$ cat src/rtl/exc_ctrl_pkg.sv
// Shared definitions for the exception controller: ExcCode values,
// the general exception vector and the commit FSM state type.
package exc_ctrl_pkg;

    localparam logic [31:0] EXC_VECTOR = 32'hBFC0_0380;

    localparam logic [4:0] EXC_INT  = 5'h00;
    localparam logic [4:0] EXC_MOD  = 5'h01;
    localparam logic [4:0] EXC_TLBL = 5'h02;
    localparam logic [4:0] EXC_TLBS = 5'h03;
    localparam logic [4:0] EXC_ADEL = 5'h04;
    localparam logic [4:0] EXC_ADES = 5'h05;
    localparam logic [4:0] EXC_SYS  = 5'h08;
    localparam logic [4:0] EXC_BP   = 5'h09;
    localparam logic [4:0] EXC_RI   = 5'h0a;
    localparam logic [4:0] EXC_OV   = 5'h0c;

    typedef enum logic [1:0] {
        IDLE   = 2'd0,
        FLUSH  = 2'd1,
        SETTLE = 2'd2
    } exc_state_t;

    // Only memory-address faults carry a meaningful faulting address.
    function automatic logic exc_sets_badvaddr(input logic [4:0] code);
        logic hit;
        case (code)
            EXC_ADEL, EXC_ADES, EXC_MOD, EXC_TLBL, EXC_TLBS: hit = 1'b1;
            default:                                        hit = 1'b0;
        endcase
        return hit;
    endfunction

endpackage

$ cat src/rtl/exc_ctrl_if.sv
// WB-stage exception bus: WB instruction attributes, flush/redirect
// handshake and the CP0 commit strobes.
interface exc_ctrl_if;

    logic        WB_Valid;
    logic        WB_ExcValid;
    logic [4:0]  WB_ExcCode;
    logic        WB_IsEret;
    logic [31:0] WB_PC;
    logic [31:0] WB_ALUOut;
    logic        WB_IsInDelaySlot;
    logic        Flush_Ack;

    logic        Flush_Req;
    logic [31:0] Redirect_PC;
    logic        WB_Kill;
    logic        Exc_We;
    logic [31:0] Exc_EPC;
    logic        Exc_BD;
    logic [4:0]  Exc_Code;
    logic        BadVAddr_We;
    logic        Eret_We;

    modport master (
        output WB_Valid, WB_ExcValid, WB_ExcCode, WB_IsEret, WB_PC,
               WB_ALUOut, WB_IsInDelaySlot, Flush_Ack,
        input  Flush_Req, Redirect_PC, WB_Kill, Exc_We, Exc_EPC, Exc_BD,
               Exc_Code, BadVAddr_We, Eret_We
    );

    modport slave (
        input  WB_Valid, WB_ExcValid, WB_ExcCode, WB_IsEret, WB_PC,
               WB_ALUOut, WB_IsInDelaySlot, Flush_Ack,
        output Flush_Req, Redirect_PC, WB_Kill, Exc_We, Exc_EPC, Exc_BD,
               Exc_Code, BadVAddr_We, Eret_We
    );

endinterface

$ cat src/rtl/exc_ctrl_irq_sync.sv
// Multi-bit flop synchronizer for asynchronous interrupt lines, with a
// synchronous active-low clear.
module irq_sync #(
    parameter int WIDTH  = 6,
    parameter int STAGES = 2
) (
    input  logic             clk,
    input  logic             clr_n_i,
    input  logic [WIDTH-1:0] d_i,
    output logic [WIDTH-1:0] q_o
);

    logic [WIDTH-1:0] sync_q [STAGES];

    // Shift chain; each line is synchronized independently.
    always_ff @(posedge clk) begin
        if (!clr_n_i) begin
            for (int i = 0; i < STAGES; i++) begin
                sync_q[i] <= '0;
            end
        end else begin
            sync_q[0] <= d_i;
            for (int i = 1; i < STAGES; i++) begin
                sync_q[i] <= sync_q[i-1];
            end
        end
    end

    assign q_o = sync_q[STAGES-1];

endmodule

$ cat src/rtl/exc_ctrl.sv
// Precise-exception / interrupt controller between WB and CP0: arbitrates
// interrupts, WB exceptions and ERET, then runs the flush/redirect handshake.
module exc_ctrl #(
    parameter logic [31:0] EXC_VECTOR  = exc_ctrl_pkg::EXC_VECTOR,
    parameter int          SYNC_STAGES = 2
) (
    input  logic        clk,
    input  logic        rst,
    input  logic [5:0]  Interrupt,
    input  logic        TimerInt,
    input  logic        Status_IE,
    input  logic        Status_EXL,
    input  logic [7:0]  Status_IM,
    input  logic [1:0]  Cause_IP_sw,
    input  logic [31:0] CP0_EPC,
    output logic [5:0]  Cause_IP_hw,
    exc_ctrl_if.slave   bus
);

    import exc_ctrl_pkg::*;

    logic [5:0]  irq_sync_q;
    exc_state_t  state_q;
    logic        flush_req_q;
    logic [31:0] redirect_q;

    logic        in_idle;
    logic        int_pending;
    logic        commit_int;
    logic        commit_exc;
    logic        commit_eret;
    logic        exc_commit;

    irq_sync #(
        .WIDTH  (6),
        .STAGES (SYNC_STAGES)
    ) u_irq_sync (
        .clk     (clk),
        .clr_n_i (rst),
        .d_i     (Interrupt),
        .q_o     (irq_sync_q)
    );

    // Timer shares IP7 with HW5.
    assign Cause_IP_hw = {irq_sync_q[5] | TimerInt, irq_sync_q[4:0]};

    // Commit arbitration: interrupt > WB exception > ERET, only from IDLE.
    always_comb begin
        in_idle     = (state_q == IDLE);
        int_pending = Status_IE & ~Status_EXL &
                      (|({Cause_IP_hw, Cause_IP_sw} & Status_IM));
        commit_int  = 1'b0;
        commit_exc  = 1'b0;
        commit_eret = 1'b0;
        if (rst && in_idle && bus.WB_Valid) begin
            if (int_pending) begin
                commit_int = 1'b1;
            end else if (bus.WB_ExcValid) begin
                commit_exc = 1'b1;
            end else begin
                commit_eret = bus.WB_IsEret;
            end
        end else begin
            commit_int = 1'b0;
        end
        exc_commit = commit_int | commit_exc;
    end

    // CP0 strobes are combinational in the commit cycle; data fields are
    // forced to zero whenever no exception is being written.
    always_comb begin
        bus.Exc_We      = exc_commit;
        bus.Eret_We     = commit_eret;
        bus.BadVAddr_We = commit_exc & exc_sets_badvaddr(bus.WB_ExcCode);
        bus.WB_Kill     = rst & bus.WB_Valid &
                          (~in_idle | exc_commit | commit_eret);
        if (exc_commit) begin
            bus.Exc_BD   = bus.WB_IsInDelaySlot;
            bus.Exc_EPC  = bus.WB_IsInDelaySlot ? (bus.WB_PC - 32'd4) : bus.WB_PC;
            bus.Exc_Code = commit_int ? EXC_INT : bus.WB_ExcCode;
        end else begin
            bus.Exc_BD   = 1'b0;
            bus.Exc_EPC  = 32'd0;
            bus.Exc_Code = 5'd0;
        end
    end

    assign bus.Flush_Req   = flush_req_q;
    assign bus.Redirect_PC = redirect_q;

    // Commit FSM: IDLE -> FLUSH (until Flush_Ack) -> SETTLE (one cycle) -> IDLE.
    always_ff @(posedge clk) begin
        if (!rst) begin
            state_q     <= IDLE;
            flush_req_q <= 1'b0;
            redirect_q  <= EXC_VECTOR;
        end else begin
            case (state_q)
                IDLE: begin
                    if (exc_commit || commit_eret) begin
                        state_q     <= FLUSH;
                        flush_req_q <= 1'b1;
                        redirect_q  <= commit_eret ? CP0_EPC : EXC_VECTOR;
                    end else begin
                        state_q     <= IDLE;
                        flush_req_q <= 1'b0;
                    end
                end
                FLUSH: begin
                    if (bus.Flush_Ack) begin
                        state_q     <= SETTLE;
                        flush_req_q <= 1'b0;
                    end else begin
                        state_q     <= FLUSH;
                        flush_req_q <= 1'b1;
                    end
                end
                SETTLE: begin
                    state_q     <= IDLE;
                    flush_req_q <= 1'b0;
                end
                default: begin
                    state_q     <= IDLE;
                    flush_req_q <= 1'b0;
                end
            endcase
        end
    end

endmodule

$ cat src/flat_wrapper.sv
// flat-port wrapper written by rule: the top's interface ports become plain ports
module exc_ctrl_flat import exc_ctrl_pkg::*;
#(
    parameter logic [31:0] EXC_VECTOR  = exc_ctrl_pkg::EXC_VECTOR,
    parameter int          SYNC_STAGES = 2
)
  (clk, rst, Interrupt, TimerInt, Status_IE, Status_EXL, Status_IM, Cause_IP_sw, CP0_EPC, Cause_IP_hw, bus_WB_Valid, bus_WB_ExcValid, bus_WB_ExcCode, bus_WB_IsEret, bus_WB_PC, bus_WB_ALUOut, bus_WB_IsInDelaySlot, bus_Flush_Ack, bus_Flush_Req, bus_Redirect_PC, bus_WB_Kill, bus_Exc_We, bus_Exc_EPC, bus_Exc_BD, bus_Exc_Code, bus_BadVAddr_We, bus_Eret_We);
  exc_ctrl_if bus_i ();
  input  logic clk;
  input  logic rst;
  input  logic [5:0] Interrupt;
  input  logic TimerInt;
  input  logic Status_IE;
  input  logic Status_EXL;
  input  logic [7:0] Status_IM;
  input  logic [1:0] Cause_IP_sw;
  input  logic [31:0] CP0_EPC;
  output logic [5:0] Cause_IP_hw;
  input wire logic [$bits(bus_i.WB_Valid)-1:0] bus_WB_Valid;
  input wire logic [$bits(bus_i.WB_ExcValid)-1:0] bus_WB_ExcValid;
  input wire logic [$bits(bus_i.WB_ExcCode)-1:0] bus_WB_ExcCode;
  input wire logic [$bits(bus_i.WB_IsEret)-1:0] bus_WB_IsEret;
  input wire logic [$bits(bus_i.WB_PC)-1:0] bus_WB_PC;
  input wire logic [$bits(bus_i.WB_ALUOut)-1:0] bus_WB_ALUOut;
  input wire logic [$bits(bus_i.WB_IsInDelaySlot)-1:0] bus_WB_IsInDelaySlot;
  input wire logic [$bits(bus_i.Flush_Ack)-1:0] bus_Flush_Ack;
  output wire logic [$bits(bus_i.Flush_Req)-1:0] bus_Flush_Req;
  output wire logic [$bits(bus_i.Redirect_PC)-1:0] bus_Redirect_PC;
  output wire logic [$bits(bus_i.WB_Kill)-1:0] bus_WB_Kill;
  output wire logic [$bits(bus_i.Exc_We)-1:0] bus_Exc_We;
  output wire logic [$bits(bus_i.Exc_EPC)-1:0] bus_Exc_EPC;
  output wire logic [$bits(bus_i.Exc_BD)-1:0] bus_Exc_BD;
  output wire logic [$bits(bus_i.Exc_Code)-1:0] bus_Exc_Code;
  output wire logic [$bits(bus_i.BadVAddr_We)-1:0] bus_BadVAddr_We;
  output wire logic [$bits(bus_i.Eret_We)-1:0] bus_Eret_We;
  assign bus_i.WB_Valid = bus_WB_Valid;
  assign bus_i.WB_ExcValid = bus_WB_ExcValid;
  assign bus_i.WB_ExcCode = bus_WB_ExcCode;
  assign bus_i.WB_IsEret = bus_WB_IsEret;
  assign bus_i.WB_PC = bus_WB_PC;
  assign bus_i.WB_ALUOut = bus_WB_ALUOut;
  assign bus_i.WB_IsInDelaySlot = bus_WB_IsInDelaySlot;
  assign bus_i.Flush_Ack = bus_Flush_Ack;
  assign bus_Flush_Req = bus_i.Flush_Req;
  assign bus_Redirect_PC = bus_i.Redirect_PC;
  assign bus_WB_Kill = bus_i.WB_Kill;
  assign bus_Exc_We = bus_i.Exc_We;
  assign bus_Exc_EPC = bus_i.Exc_EPC;
  assign bus_Exc_BD = bus_i.Exc_BD;
  assign bus_Exc_Code = bus_i.Exc_Code;
  assign bus_BadVAddr_We = bus_i.BadVAddr_We;
  assign bus_Eret_We = bus_i.Eret_We;
  exc_ctrl #(.EXC_VECTOR(EXC_VECTOR), .SYNC_STAGES(SYNC_STAGES)) u_core (.clk(clk), .rst(rst), .Interrupt(Interrupt), .TimerInt(TimerInt), .Status_IE(Status_IE), .Status_EXL(Status_EXL), .Status_IM(Status_IM), .Cause_IP_sw(Cause_IP_sw), .CP0_EPC(CP0_EPC), .Cause_IP_hw(Cause_IP_hw), .bus(bus_i));
endmodule
$ cat config.mk
export PLATFORM = asap7
export DESIGN_NAME = exc_ctrl_flat
export DESIGN_NICKNAME = d
export VERILOG_FILES = /design/src/rtl/exc_ctrl_pkg.sv /design/src/rtl/exc_ctrl_if.sv /design/src/rtl/exc_ctrl_irq_sync.sv /design/src/rtl/exc_ctrl.sv /design/src/flat_wrapper.sv
export SDC_FILE = /design/constraint.sdc
export NUM_CORES = 1
export LEC_CHECK = 0
export BUFFER_PORTS_ARGS = -buffer_cell BUFx2_ASAP7_75t_R
export CAP_MARGIN = 10
export CORE_AREA = 1 1 11.6 11.8
export CORNER = TC
export CTS_BUF_LIST = BUFx8_ASAP7_75t_R
export DETAILED_ROUTE_END_ITERATION = 12
export DIE_AREA = 0 0 12.6 12.8
export GPL_TIMING_DRIVEN = 0
export PLACE_DENSITY = 0.79
export SYNTH_ARGS = -nofsm -noshare
export SYNTH_HDL_FRONTEND = slang
export SYNTH_HIERARCHICAL = 1
export SYNTH_MINIMUM_KEEP_SIZE = 0
export SYNTH_SLANG_ARGS = --single-unit
export TNS_END_PERCENT = 20
$ cat constraint.sdc
# times in ps, capacitances in fF
create_clock -name clk -period 665 [get_ports clk]
set_clock_uncertainty 5 [all_clocks]
set_input_delay 33.25 -clock clk [delete_from_list [all_inputs] [get_ports clk]]
set_output_delay 33.25 -clock clk [all_outputs]
set_load 3 [all_outputs]
## Yosys cells after proc, flatten, opt, wreduce, memory -nomap -nowiden

Memories as Yosys holds them, arrays and structs flattened.
Index checks and enable logic that the tools add are counted.

- Bits in registers: 35
- RAM bits: 12
- Input port bits: 127
- Output and inout bits: 81
- Word-level logic and storage cells: 57
- Memories: 1

Memories:

| name | words | width | rd ports | clocked after memory_dff | wr ports | line | text |
|---|---|---|---|---|---|---|---|
| u_core.u_irq_sync.sync_q | 2 | 6 | 2 | 0 | 2 | exc_ctrl_irq_sync.sv:13 | `logic [WIDTH-1:0] sync_q [STAGES];` |

- Add/sub/neg operators: 1
- Equal/unequal tests: 6
- Mux-type cells: 25
- Bitwise gates (word level): 14
- Reduce and logical (&&, ||, !) cells: 7

Operators by type and width:

| operator | count |
|---|---|
| 32-bit two-way mux | 3 |
| 32-bit by 3-bit subtractor with 32-bit output, second input constant | 1 |
| 1-bit two-way mux | 15 |
| 6-bit two-way mux | 2 |
| 5-bit by 2-bit equality test with 1-bit output, second input constant | 2 |
| 5-bit by 3-bit equality test with 1-bit output, second input constant | 2 |
| 5-bit two-way mux | 2 |
| 8-bit bitwise AND | 1 |
| 8-bit OR reduction | 1 |
| 1-bit bitwise OR | 6 |
| 1-bit bitwise AND | 5 |
| 5-bit by 1-bit equality test with 1-bit output, second input constant | 1 |
| 5-bit OR reduction | 1 |
| 2-bit case mux with 2 select lines | 1 |
| 2-bit by 1-bit equality test with 1-bit output, second input constant | 1 |
| 1-bit logical AND | 2 |
| 2-bit logical NOT | 1 |
| 2-bit two-way mux | 1 |
| 1-bit NOT | 2 |
| 1-bit case mux with 2 select lines | 1 |
| 2-bit AND reduction | 1 |
| 1-bit logical OR | 1 |

## Logic depth before layout (Yosys ltp)

Gate-level depths: netlist of run 1.
An unclocked memory read counts as a cell.

- Depth after elaboration: 11
- Gate-level depth with buffers: 9
- Depth with buffers taken out: 7

## By module

Netlist of run 1, hierarchy kept.

By module, submodules not included:

| module | instances | cells an instance | area an instance (um^2) |
|---|---|---|---|
| exc_ctrl | 1 | 317 | 36.975 |
| irq_sync | 1 | 43 | 6.357 |

## Least setup slack after synthesis of run 1

Ideal clock, no wire load.

- Kind: reg2out
- Start: memory u_core.u_irq_sync.sync_q[1][2], in the netlist u_core/u_irq_sync/sync_q[0][8]
- End: output bus_WB_Kill
- Arrival: 293.0 ps
- Required time: 626.8 ps
- Path slack: 333.8 ps
- Cell stages (with the launch flop): 9
- Buffers on the path: 3
- Cell sequence: DFFHQNx1 > INVx1 > BUFx2 > AO222x2 > OR4x1 > OA211x2 > BUFx3 > BUFx4f > OA211x2

RTL lines:

| what | line | text |
|---|---|---|
| start: declaration | exc_ctrl_irq_sync.sv:13 |  |
| end: declaration | flat_wrapper.sv:29 | `output wire logic [$bits(bus_i.WB_Kill)-1:0] bus_WB_Kill;` |

==> results.json, run 1 <==
{
  "synth_nets": 487,
  "end_kind": "output pin",
  "clk_path_buf_depth": 2,
  "dpl-instance-area_sq_um": 58.3,
  "power_mw": 0.194,
  "startpoint_type": "flip-flop",
  "slew_headroom": 0.797,
  "fp.dieH_um": 12.8,
  "preCtsSetupSlack_ps": 308,
  "postLayoutSetupSlackWorst_ps": 253,
  "hold_violations": 0,
  "syn_inst": 360,
  "cts_root_buffer": "BUFx8",
  "cap_violations": 0,
  "comb_power_share": 0.251,
  "maxSlewViolCount": 0,
  "seq_power_share": 0.441,
  "drt_pass1_iterations": 4,
  "initial_core_util": 0.391,
  "drt_iter0_drc": 51,
  "rows": 39,
  "path_max_fanout": 10,
  "worst_slew_pin_slew_ps": 65.0,
  "setup_tns_ps": 0,
  "via_per_inst": 6.03,
  "holdCritStartpoint": "CP0_EPC[31]",
  "grt_max_degree": 15,
  "ant_nets": 0,
  "power.share.clock": 0.308,
  "port_buffers": 174,
  "switching_share": 0.273,
  "ys_warn_count": 34,
  "cts_sinks": 46,
  "status": "finished, final reports clean",
  "numCtsBuffers": 5,
  "overflow": 0,
  "crit_start": "u_core/u_irq_sync/sync_q[0][8]$_SDFF_PN0_",
  "wl_per_cell_um": 1.75,
  "internal-power_mw": 0.141,
  "power.switching_mw": 0.0529,
  "h-tree-depth": 2,
  "syn-cell-area_sq_um": 43.3,
  "p_per_area_nw_per_um2": 3200,
  "setup_viol": 0,
  "dieWidth_um": 12.6,
  "grt_pass1_wl_um": 1780,
  "peakVddDrop_mv": 1.17,
  "syn_to_final_growth_pct": 39.6,
  "crit_required_ps": 627,
  "drcViolationCount": 0,
  "core_area_sq_um": 111,
  "fin_nets": 682,
  "dieArea_sq_um": 161,
  "final_area_sq_um": 60.5,
  "diodes": 0,
  "rr_startpoint": "u_core/u_irq_sync/sync_q[0][8]$_SDFF_PN0_",
  "fmax_mhz": 2430,
  "cts_tree": "done",
  "crit_type": "flip-flop to output pin",
  "ys_types": 31,
  "drive_gt1_frac": 0.568,
  "cts_setup_buffers": 0,
  "fillers": 558,
  "arrival_ps": 374,
  "place.gp.congestion": 0.564,
  "syn_avg_cell_area_sq_um": 0.120,
  "wirelength_um": 1110,
  "power.leakage_nw": 58.6,
  "holdWs_ps": 0.415,
  "track_usage": 0.0828,
  "clk_pin_slew_ps": 17,
  "fin_crit_sh": 0.619,
  "clk_latency_ps": 48,
  "hold_path_class": "input pin to flip-flop",
  "routed-via-count": 3825,
  "rsz0062_at_grt": "no",
  "grt_pass1_vias": 3815,
  "dpl.hpwl_um": 919,
  "fin_crit_ps": 412,
  "num_io_pins": 208,
  "ys_seq_elements": 46,
  "yosysSeqAreaShare": 0.310
}
-- registers in the layout, summed over array words and instances, names as in the netlist --
name                      flops
u_core/bus.Redirect_PC       32
u_core/u_irq_sync/sync_q     12
u_core/state_q                2
-- layer usage --
metal  routed length (um)  track usage  part of all wire
M7                      0            0                 0
M5                     67       0.0341             0.060
M2                    410        0.175              0.37
M6                      0            0                 0
M3                    468        0.148              0.42
M4                    162       0.0520              0.15
-- cells in the final DEF (no fill, tap or decap), drive strengths merged, types with 8 or more instances in the layout --
cell | Yosys | final
AND2 | 61 | 61
AOI21 | 8 | 8
BUF | 26 | 220
DFFHQN | 46 | 46
INV | 73 | 75
NAND2 | 20 | 20
OAI22 | 32 | 32
OR2 | 8 | 8
OR3 | 10 | 10
OR4 | 21 | 21
OR5 | 11 | 11
XNOR2 | 18 | 18
-- cell usage after synthesis --
| cell type | instances | share of area |
|---|---|---|
| OR2x2 | 8 | 0.016 |
| AO211x2 | 1 | 0.0054 |
| NAND2x1 | 20 | 0.040 |
| OR4x1 | 21 | 0.049 |
| OAI21x1 | 2 | 0.0054 |
| OA21x2 | 2 | 0.0047 |
| AOI211x1 | 1 | 0.0040 |
| BUFx2 | 16 | 0.027 |
| INVx1 | 73 | 0.074 |
| AOI21x1 | 8 | 0.022 |
| DFFHQNx1 | 46 | 0.31 |
| BUFx6f | 1 | 0.0034 |
| BUFx5 | 1 | 0.0027 |
| AND2x4 | 11 | 0.037 |
| AO222x2 | 1 | 0.0040 |
| OR5x1 | 11 | 0.030 |
| AND3x1 | 2 | 0.0040 |
| BUFx3 | 5 | 0.010 |
| BUFx12f | 1 | 0.0061 |
| AND2x2 | 50 | 0.10 |
| OR3x1 | 10 | 0.020 |
| AO21x1 | 3 | 0.0061 |
| XNOR2x2 | 15 | 0.056 |
| NOR2x1 | 4 | 0.0081 |
| BUFx4f | 2 | 0.0054 |
| XOR2x2 | 3 | 0.011 |
| OA211x2 | 3 | 0.0081 |
| OAI22x1 | 32 | 0.11 |
| AND4x1 | 2 | 0.0047 |
| XNOR2x1 | 3 | 0.012 |
| AO22x1 | 2 | 0.0061 |
-- through the flow --
step           std cells  utilization
3_3_place_gp         612        0.526
5_1_grt              634        0.546
4_1_cts              633        0.545
2_1_floorplan        360            -
3_5_place_dp         612        0.526
6_report             634        0.546
-- power by group through the flow --
stage          Combinational, mW  Sequential (mW)  Clock [mW]
3_5_place_dp              0.0471           0.0882           0
2_1_floorplan             0.0279           0.0881           0
3_3_place_gp              0.0466           0.0882           0
6_report                  0.0485           0.0854      0.0597
4_1_cts                   0.0485           0.0855      0.0606
5_1_grt                   0.0507           0.0853      0.0632
-- cells by family after synthesis --
| group | share of synthesized area |
|---|---|
| AO/OA/AOI/OAI | 0.173 |
| XOR/XNOR | 0.0787 |
| AND/OR/NAND/NOR | 0.311 |
| buffers and inverters | 0.128 |
| flip-flops | 0.310 |
-- timing repair --
action,in CTS,in global routing
endpoints found under the hold margin,13,1
hold buffers,13,1
setup endpoints to repair,0,0
resized for setup,0,0
-- worst max-delay path, stage by stage (launching register included) --
cell and delay, ps:
DFFHQNx1 51, INVx1 9, BUFx2 19, AO222x2 40, OR4x1 47, OA211x2 36, BUFx3 28, BUFx4f 30
OA211x2 37, BUFx2 25
-- area by class of cell --
class	instances	area [sq um]	area share
flip-flops and latches	46	13.4	0.222
plain buffers	26	2.36	0.0390
repair buffers	188	13.7	0.227
multi-input cells	215	24.4	0.403
inverters	73	3.19	0.0528
well taps	78	2.27	0.0376
clock buffers	6	1.05	0.0173
clock inverters	2	0.146	0.00241
-- final timing paths --
kind                                                    end  slack [ps]  cells after the start
setup / recovery                                bus_WB_Kill         253                      9
hold / removal      u_core/bus.Redirect_PC[31]$_SDFFE_PN1P_         0.4                      3
setup reg to reg     u_core/bus.Redirect_PC[1]$_SDFFE_PN0P_         343                      9
hold reg to reg   u_core/u_irq_sync/sync_q[0][7]$_SDFF_PN0_          55                      2
No activity file was read; power rests on OpenSTA's default activity.
==> run 2, diff against run 1 <==
--- a/config.mk
+++ b/config.mk
@@ -5,13 +5,14 @@
 export SDC_FILE = /design/constraint.sdc
 export NUM_CORES = 1
 export LEC_CHECK = 0
+export ABC_AREA = 1
 export BUFFER_PORTS_ARGS = -buffer_cell BUFx2_ASAP7_75t_R
 export CAP_MARGIN = 10
-export CORE_AREA = 1 1 11.6 11.8
+export CORE_AREA = 1 1 12.5 12.7
 export CORNER = TC
 export CTS_BUF_LIST = BUFx8_ASAP7_75t_R
 export DETAILED_ROUTE_END_ITERATION = 12
-export DIE_AREA = 0 0 12.6 12.8
+export DIE_AREA = 0 0 13.5 13.7
 export GPL_TIMING_DRIVEN = 0
 export PLACE_DENSITY = 0.79
 export SYNTH_ARGS = -nofsm -noshare
==> constraint.sdc (replaced) <==
# times in ps, capacitances in fF
create_clock -name clk -period 360 [get_ports clk]
set_clock_uncertainty 5 [all_clocks]
set_input_delay 18 -clock clk [delete_from_list [all_inputs] [get_ports clk]]
set_output_delay 18 -clock clk [all_outputs]
set_load 3 [all_outputs]
==> results.json, run 2 <==
{
  "min_path_cells": 3,
  "synth_commonest_cells": "INVx1 (71), NOR2x1 (55), NAND2x1 (49)",
  "drt_iter0_drc": 47,
  "track_usage": 0.0812,
  "syn_inst": 434,
  "multi_input_area_sq_um": 32.2,
  "reg2reg_depth": 13,
  "place.gp.congestion": 0.566,
  "power.leakage_nw": 67.2,
  "fin_cells": 754,
  "final_common_cell": "BUFx2",
  "post-synth-top-area-cell": "DFFHQNx1",
  "yosysSeqAreaShare": 0.260,
  "dieWidth_um": 13.5,
  "syn_avg_cell_area_sq_um": 0.119,
  "startpoint_type": "flip-flop",
  "wirelength_um": 1250,
  "utilization": 0.542,
  "seq_power_share": 0.429,
  "cts_tree": "done",
  "clk_pin_slew_ps": 18,
  "postLayoutSetupSlackWorst_ps": 13.0,
  "status": "finished, final reports clean",
  "dpl-instance-area_sq_um": 66.8,
  "rows": 43,
  "holdWs_ps": 1.88,
  "arrival_ps": 324,
  "power_mw": 0.368,
  "core_area_sq_um": 133,
  "path_max_fanout": 10,
  "num_io_pins": 208,
  "grt_max_degree": 15,
  "maxSlewViolCount": 0,
  "synth_top_area_share": 0.260,
  "slew_headroom": 0.785,
  "synth.area.top_cells": "DFFHQNx1 (26%), NAND3x1 (9.3%), NOR2x1 (9.3%)",
  "cap_violations": 0,
  "dpl.hpwl_um": 1030,
  "drcViolationCount": 0,
  "overflow": 0,
  "port_buffers": 175,
  "preCtsSetupSlack_ps": 48.9,
  "crit_required_ps": 337,
  "wl_per_cell_um": 1.65,
  "routed-via-count": 4380,
  "power.share.clock": 0.275,
  "ant_nets": 0,
  "layout_common_cells": "BUFx2 (230), INVx1 (71), NOR2x1 (55), NAND2x1 (49), DFFHQNx1 (46)",
  "yosysMostFrequentCell": "INVx1",
  "clk_latency_ps": 49,
  "synth_nets": 561,
  "setup_viol": 0,
  "via_per_inst": 5.81,
  "final_area_sq_um": 72.0,
  "diodes": 0,
  "syn-cell-area_sq_um": 51.6,
  "setup_tns_ps": 0,
  "numCtsBuffers": 5,
  "drt_pass1_iterations": 3,
  "grt_pass1_wl_um": 1980,
  "worst_slew_pin_slew_ps": 68.7,
  "fillers": 636,
  "cts_root_buffer": "BUFx8",
  "h-tree-depth": 2,
  "p_per_area_nw_per_um2": 5110,
  "ys_warn_count": 34,
  "peakVddDrop_mv": 3.13,
  "initial_core_util": 0.388,
  "drive_gt1_frac": 0.479,
  "crit_type": "flip-flop to output pin",
  "synthFlopType": "DFFHQNx1",
  "dr_wl_m4_um": 133,
  "m2_length_um": 446,
  "rsz0062_at_grt": "no",
  "cts_sinks": 46,
  "hold_violations": 0,
  "fin_crit_ps": 347,
  "fmax_mhz": 2880,
  "dieArea_sq_um": 185,
  "syn_to_final_growth_pct": 39.7,
  "end_kind": "output pin",
  "ys_types": 33,
  "fp.dieH_um": 13.7,
  "async_flop_share": 0,
  "hold_path_class": "input pin to flip-flop",
  "seq_area_sq_um": 13.4,
  "clk_path_buf_depth": 2,
  "grt_pass1_vias": 4505,
  "fin_crit_sh": 0.964,
  "dp.cells": 695,
  "switching_share": 0.303,
  "ys_seq_elements": 46,
  "internal-power_mw": 0.256,
  "comb_power_share": 0.296,
  "largest_register_ffs": 32,
  "power.switching_mw": 0.112,
  "wl_m3_um": 602,
  "fin_nets": 794
}
run 2: cell count changes after synthesis, sizes merged, moves of 7 or more:
cell   previous run  this run
OR2               8         1
NOR3              0        13
OAI22            32         0
NOR2              4        63
OR5              11         1
NAND3             0        31
OR4              21         1
AND2             61        26
AOI21             8        34
NAND2            20        51
XNOR2            18         4
AND3              2        17
OAI21             2        19
run 2: worst paths after layout:
kind	from	endpoint	slack (ps)
hold reg to reg	u_core/u_irq_sync/sync_q[0][2]$_SDFF_PN0_	u_core/u_irq_sync/sync_q[0][8]$_SDFF_PN0_	49
setup reg to reg	u_core/u_irq_sync/sync_q[0][7]$_SDFF_PN0_	u_core/bus.Redirect_PC[8]$_SDFFE_PN1P_	55
setup / recovery	u_core/u_irq_sync/sync_q[0][9]$_SDFF_PN0_	bus_Exc_EPC[6]	13
hold / removal	rst	u_core/u_irq_sync/sync_q[0][8]$_SDFF_PN0_	2
run 2: cell type report:
class	instances	share of cell area
Sequential cell	46	0.186
Clock inverter	3	0.00263
Tap cell	86	0.0348
Buffer	24	0.0413
Inverter	73	0.0455
Clock buffer	5	0.0121
Multi-Input combinational cell	291	0.447
Timing Repair Buffer	226	0.230
run 2: power by group through the flow:
stage	Sequential, mW	Combinational (mW)	Clock [mW]
final	0.158	0.109	0.101
after global routing	0.158	0.113	0.108
after CTS	0.158	0.107	0.103
after detailed placement	0.163	0.0976	0
after global placement	0.163	0.0966	0
after floorplan	0.163	0.0599	0
run 2: critical path: stages (launching register included):
cell	delay (ps)
DFFHQNx1	53
INVx1	10
BUFx2	21
NAND2x1	12
AND3x2	32
INVx1	11
OAI21x1	24
AOI21x1	18
BUFx6f	24
BUFx6f	22
AND2x2	22
BUFx2	23
run 2: per-layer routing:
layer | share of wire | global-route usage
M7 | 0 | 0
M6 | 0 | 0
M5 | 0.050 | 0.0285
M4 | 0.11 | 0.0370
M3 | 0.48 | 0.168
M2 | 0.36 | 0.162
run 2: logic make-up after synthesis:
kind of cell | synth area share
AO/OA/AOI/OAI | 0.149
XOR/XNOR | 0.0342
AND/OR/NAND/NOR | 0.441
buffers and inverters | 0.115
flip-flops | 0.260
run 2: repair_timing:
| item | in CTS | in global routing |
|---|---|---|
| hold endpoints to repair | 39 | 0 |
| pin swaps | 0 | 5 |
| gates cloned | 0 | 0 |
| hold buffers | 46 | 0 |
| setup buffers | 0 | 5 |
| resized for setup | 3 | 8 |
| setup endpoints to repair | 10 | 33 |
==> run 3, diff against run 2 <==
--- a/config.mk
+++ b/config.mk
@@ -7,14 +7,14 @@
 export LEC_CHECK = 0
 export ABC_AREA = 1
 export BUFFER_PORTS_ARGS = -buffer_cell BUFx2_ASAP7_75t_R
-export CAP_MARGIN = 10
 export CORE_AREA = 1 1 12.5 12.7
 export CORNER = TC
 export CTS_BUF_LIST = BUFx8_ASAP7_75t_R
 export DETAILED_ROUTE_END_ITERATION = 12
 export DIE_AREA = 0 0 13.5 13.7
 export GPL_TIMING_DRIVEN = 0
-export PLACE_DENSITY = 0.79
+export PLACE_DENSITY = 0.74
+export SETUP_SLACK_MARGIN = 40.0
 export SYNTH_ARGS = -nofsm -noshare
 export SYNTH_HDL_FRONTEND = slang
 export SYNTH_HIERARCHICAL = 1
==> results.json, run 3 (synthesized netlist as in run 2, its figures left out) <==
{
  "power.leakage_nw": 71.1,
  "slew_headroom": 0.777,
  "wl_per_cell_um": 1.65,
  "startpoint_type": "flip-flop",
  "cpPeakStageDelay_ps": 51,
  "final_common_cell": "BUFx2",
  "clk_pin_slew_ps": 17,
  "ant_nets": 0,
  "numCtsBuffers": 5,
  "status": "finished, final reports clean",
  "largest_register_ffs": 32,
  "dieArea_sq_um": 185,
  "arrival_ps": 315,
  "cts_root_buffer": "BUFx8",
  "clk_path_buf_depth": 2,
  "dpl.hpwl_um": 1060,
  "cp_top_family": "simple AND/OR/NAND/NOR gates",
  "cap_violations": 0,
  "num_io_pins": 208,
  "drt_iter0_drc": 35,
  "final_area_sq_um": 73.6,
  "core_area_sq_um": 133,
  "maxSlewViolCount": 0,
  "fp.dieH_um": 13.7,
  "crit_type": "flip-flop to output pin",
  "crit_required_ps": 337,
  "fin_crit_sh": 0.940,
  "place.gp.congestion": 0.559,
  "cts_sinks": 46,
  "dieWidth_um": 13.5,
  "wirelength_um": 1260,
  "syn_to_final_growth_pct": 42.7,
  "setup_tns_ps": 0,
  "hold_violations": 0,
  "drive_gt1_frac": 0.487,
  "fillers": 662,
  "power_mw": 0.372,
  "crit_chain": "INVx1 -> BUFx3 -> NAND2x1 -> AND3x1 -> INVx1 -> OAI21x1 -> NAND2x2 -> NAND2x1 -> OA21x2 -> BUFx2",
  "timing.critical_path.buf_inv": 4,
  "rrSetupSlack_ps": 56,
  "cts_tree": "done",
  "h-tree-depth": 2,
  "rsz0062_at_grt": "yes",
  "fin_nets": 804,
  "dpl-instance-area_sq_um": 66.8,
  "setup_viol": 0,
  "drt_pass1_iterations": 3,
  "grt_pass1_vias": 4439,
  "peakVddDrop_mv": 2.55,
  "drcViolationCount": 0,
  "crit_slowest_cell": "DFFHQNx1",
  "hold_path_class": "input pin to flip-flop",
  "layout_common_cells": "BUFx2 (217), INVx1 (70), NOR2x1 (55), NAND2x1 (49), DFFHQNx1 (46)",
  "via_per_inst": 5.81,
  "path_max_fanout": 6,
  "routed-via-count": 4438,
  "fmax_mhz": 2960,
  "track_usage": 0.0828,
  "fin_crit_ps": 338,
  "holdWs_ps": 2.49,
  "grt_pass1_wl_um": 2010,
  "port_buffers": 175,
  "p_per_area_nw_per_um2": 5060,
  "rows": 43,
  "grt_max_degree": 15,
  "clk_latency_ps": 48,
  "overflow": 0,
  "diodes": 0,
  "worst_slew_pin_slew_ps": 71.3,
  "initial_core_util": 0.388,
  "end_kind": "output pin"
}
-- run 3: cell types whose count changed in the layout (fill, tap and decap cells not counted) --
cell / delta
BUFx4f: -1
AND3x2: -1
BUFx6f: +6
INVx1: -1
BUFx2: -13
INVx2: +1
BUFx12f: +1
BUFx3: +17
AND3x1: +1
-- run 3: report_power, final --
part           total [mW]  internal (mW)  switching [mW]
sequential          0.158          0.156         0.00188
combinational       0.113         0.0537          0.0591
clock               0.102         0.0500          0.0516
total               0.372          0.260           0.113
-- run 3: worst register-to-register path: stages (launching register included) --
cell and delay, ps:
DFFHQNx1 51, INVx1 9, BUFx3 19, NAND2x1 12
AND3x1 29, BUFx3 20, AOI21x1 13, BUFx6f 21
NOR2x2 15, BUFx3 23, BUFx2 38, NAND2x1 21
AOI21x1 14
-- run 3: repair_timing --
action / in CTS / in global routing
endpoints found under the hold margin: 39 / 0
setup buffers: 6 / 8
pin swaps: 11 / 6
setup endpoints to repair: 42 / 42
gates cloned: 1 / 0
hold buffers: 46 / 0
gates resized for setup: 25 / 10
-- run 3: final cells by class --
class                   instances  area, sq um  share of cell area
clock buffers                   5        0.875              0.0119
flip-flops and latches         46         13.4               0.182
multi-input cells             291         32.2               0.438
clock inverters                 3        0.190             0.00258
well taps                      86         2.51              0.0341
inverters                      73         3.30              0.0448
repair buffers                236         17.8               0.242
plain buffers                  24         3.31              0.0450
-- run 3: final timing paths --
path / cells after the start / end / from
setup / recovery: 10 / bus_WB_Kill / u_core/u_irq_sync/sync_q[0][10]$_SDFF_PN0_
hold / removal: 3 / u_core/u_irq_sync/sync_q[0][8]$_SDFF_PN0_ / rst
setup reg to reg: 12 / u_core/bus.Redirect_PC[17]$_SDFFE_PN0P_ / u_core/u_irq_sync/sync_q[0][10]$_SDFF_PN0_
hold reg to reg: 1 / u_core/u_irq_sync/sync_q[0][8]$_SDFF_PN0_ / u_core/u_irq_sync/sync_q[0][2]$_SDFF_PN0_
-- run 3: per-stage QoR --
step,utilization,std cells,setup WS (ps)
after floorplan,-,434,77.4
after global placement,0.503,695,52.2
after detailed placement,0.503,695,48.2
after CTS,0.547,756,18.7
after global routing,0.554,764,6.70
final,0.554,764,21.8
-- run 3: layer usage --
layer	vias up	wire length (um)	part of all wire	global-route usage
M5	0	60	0.048	0.0280
M2	2230	448	0.35	0.166
M4	80	156	0.12	0.0429
M7	-	0	0	0
M6	0	0	0	0
M3	292	596	0.47	0.167
M1	1836	-	-	-
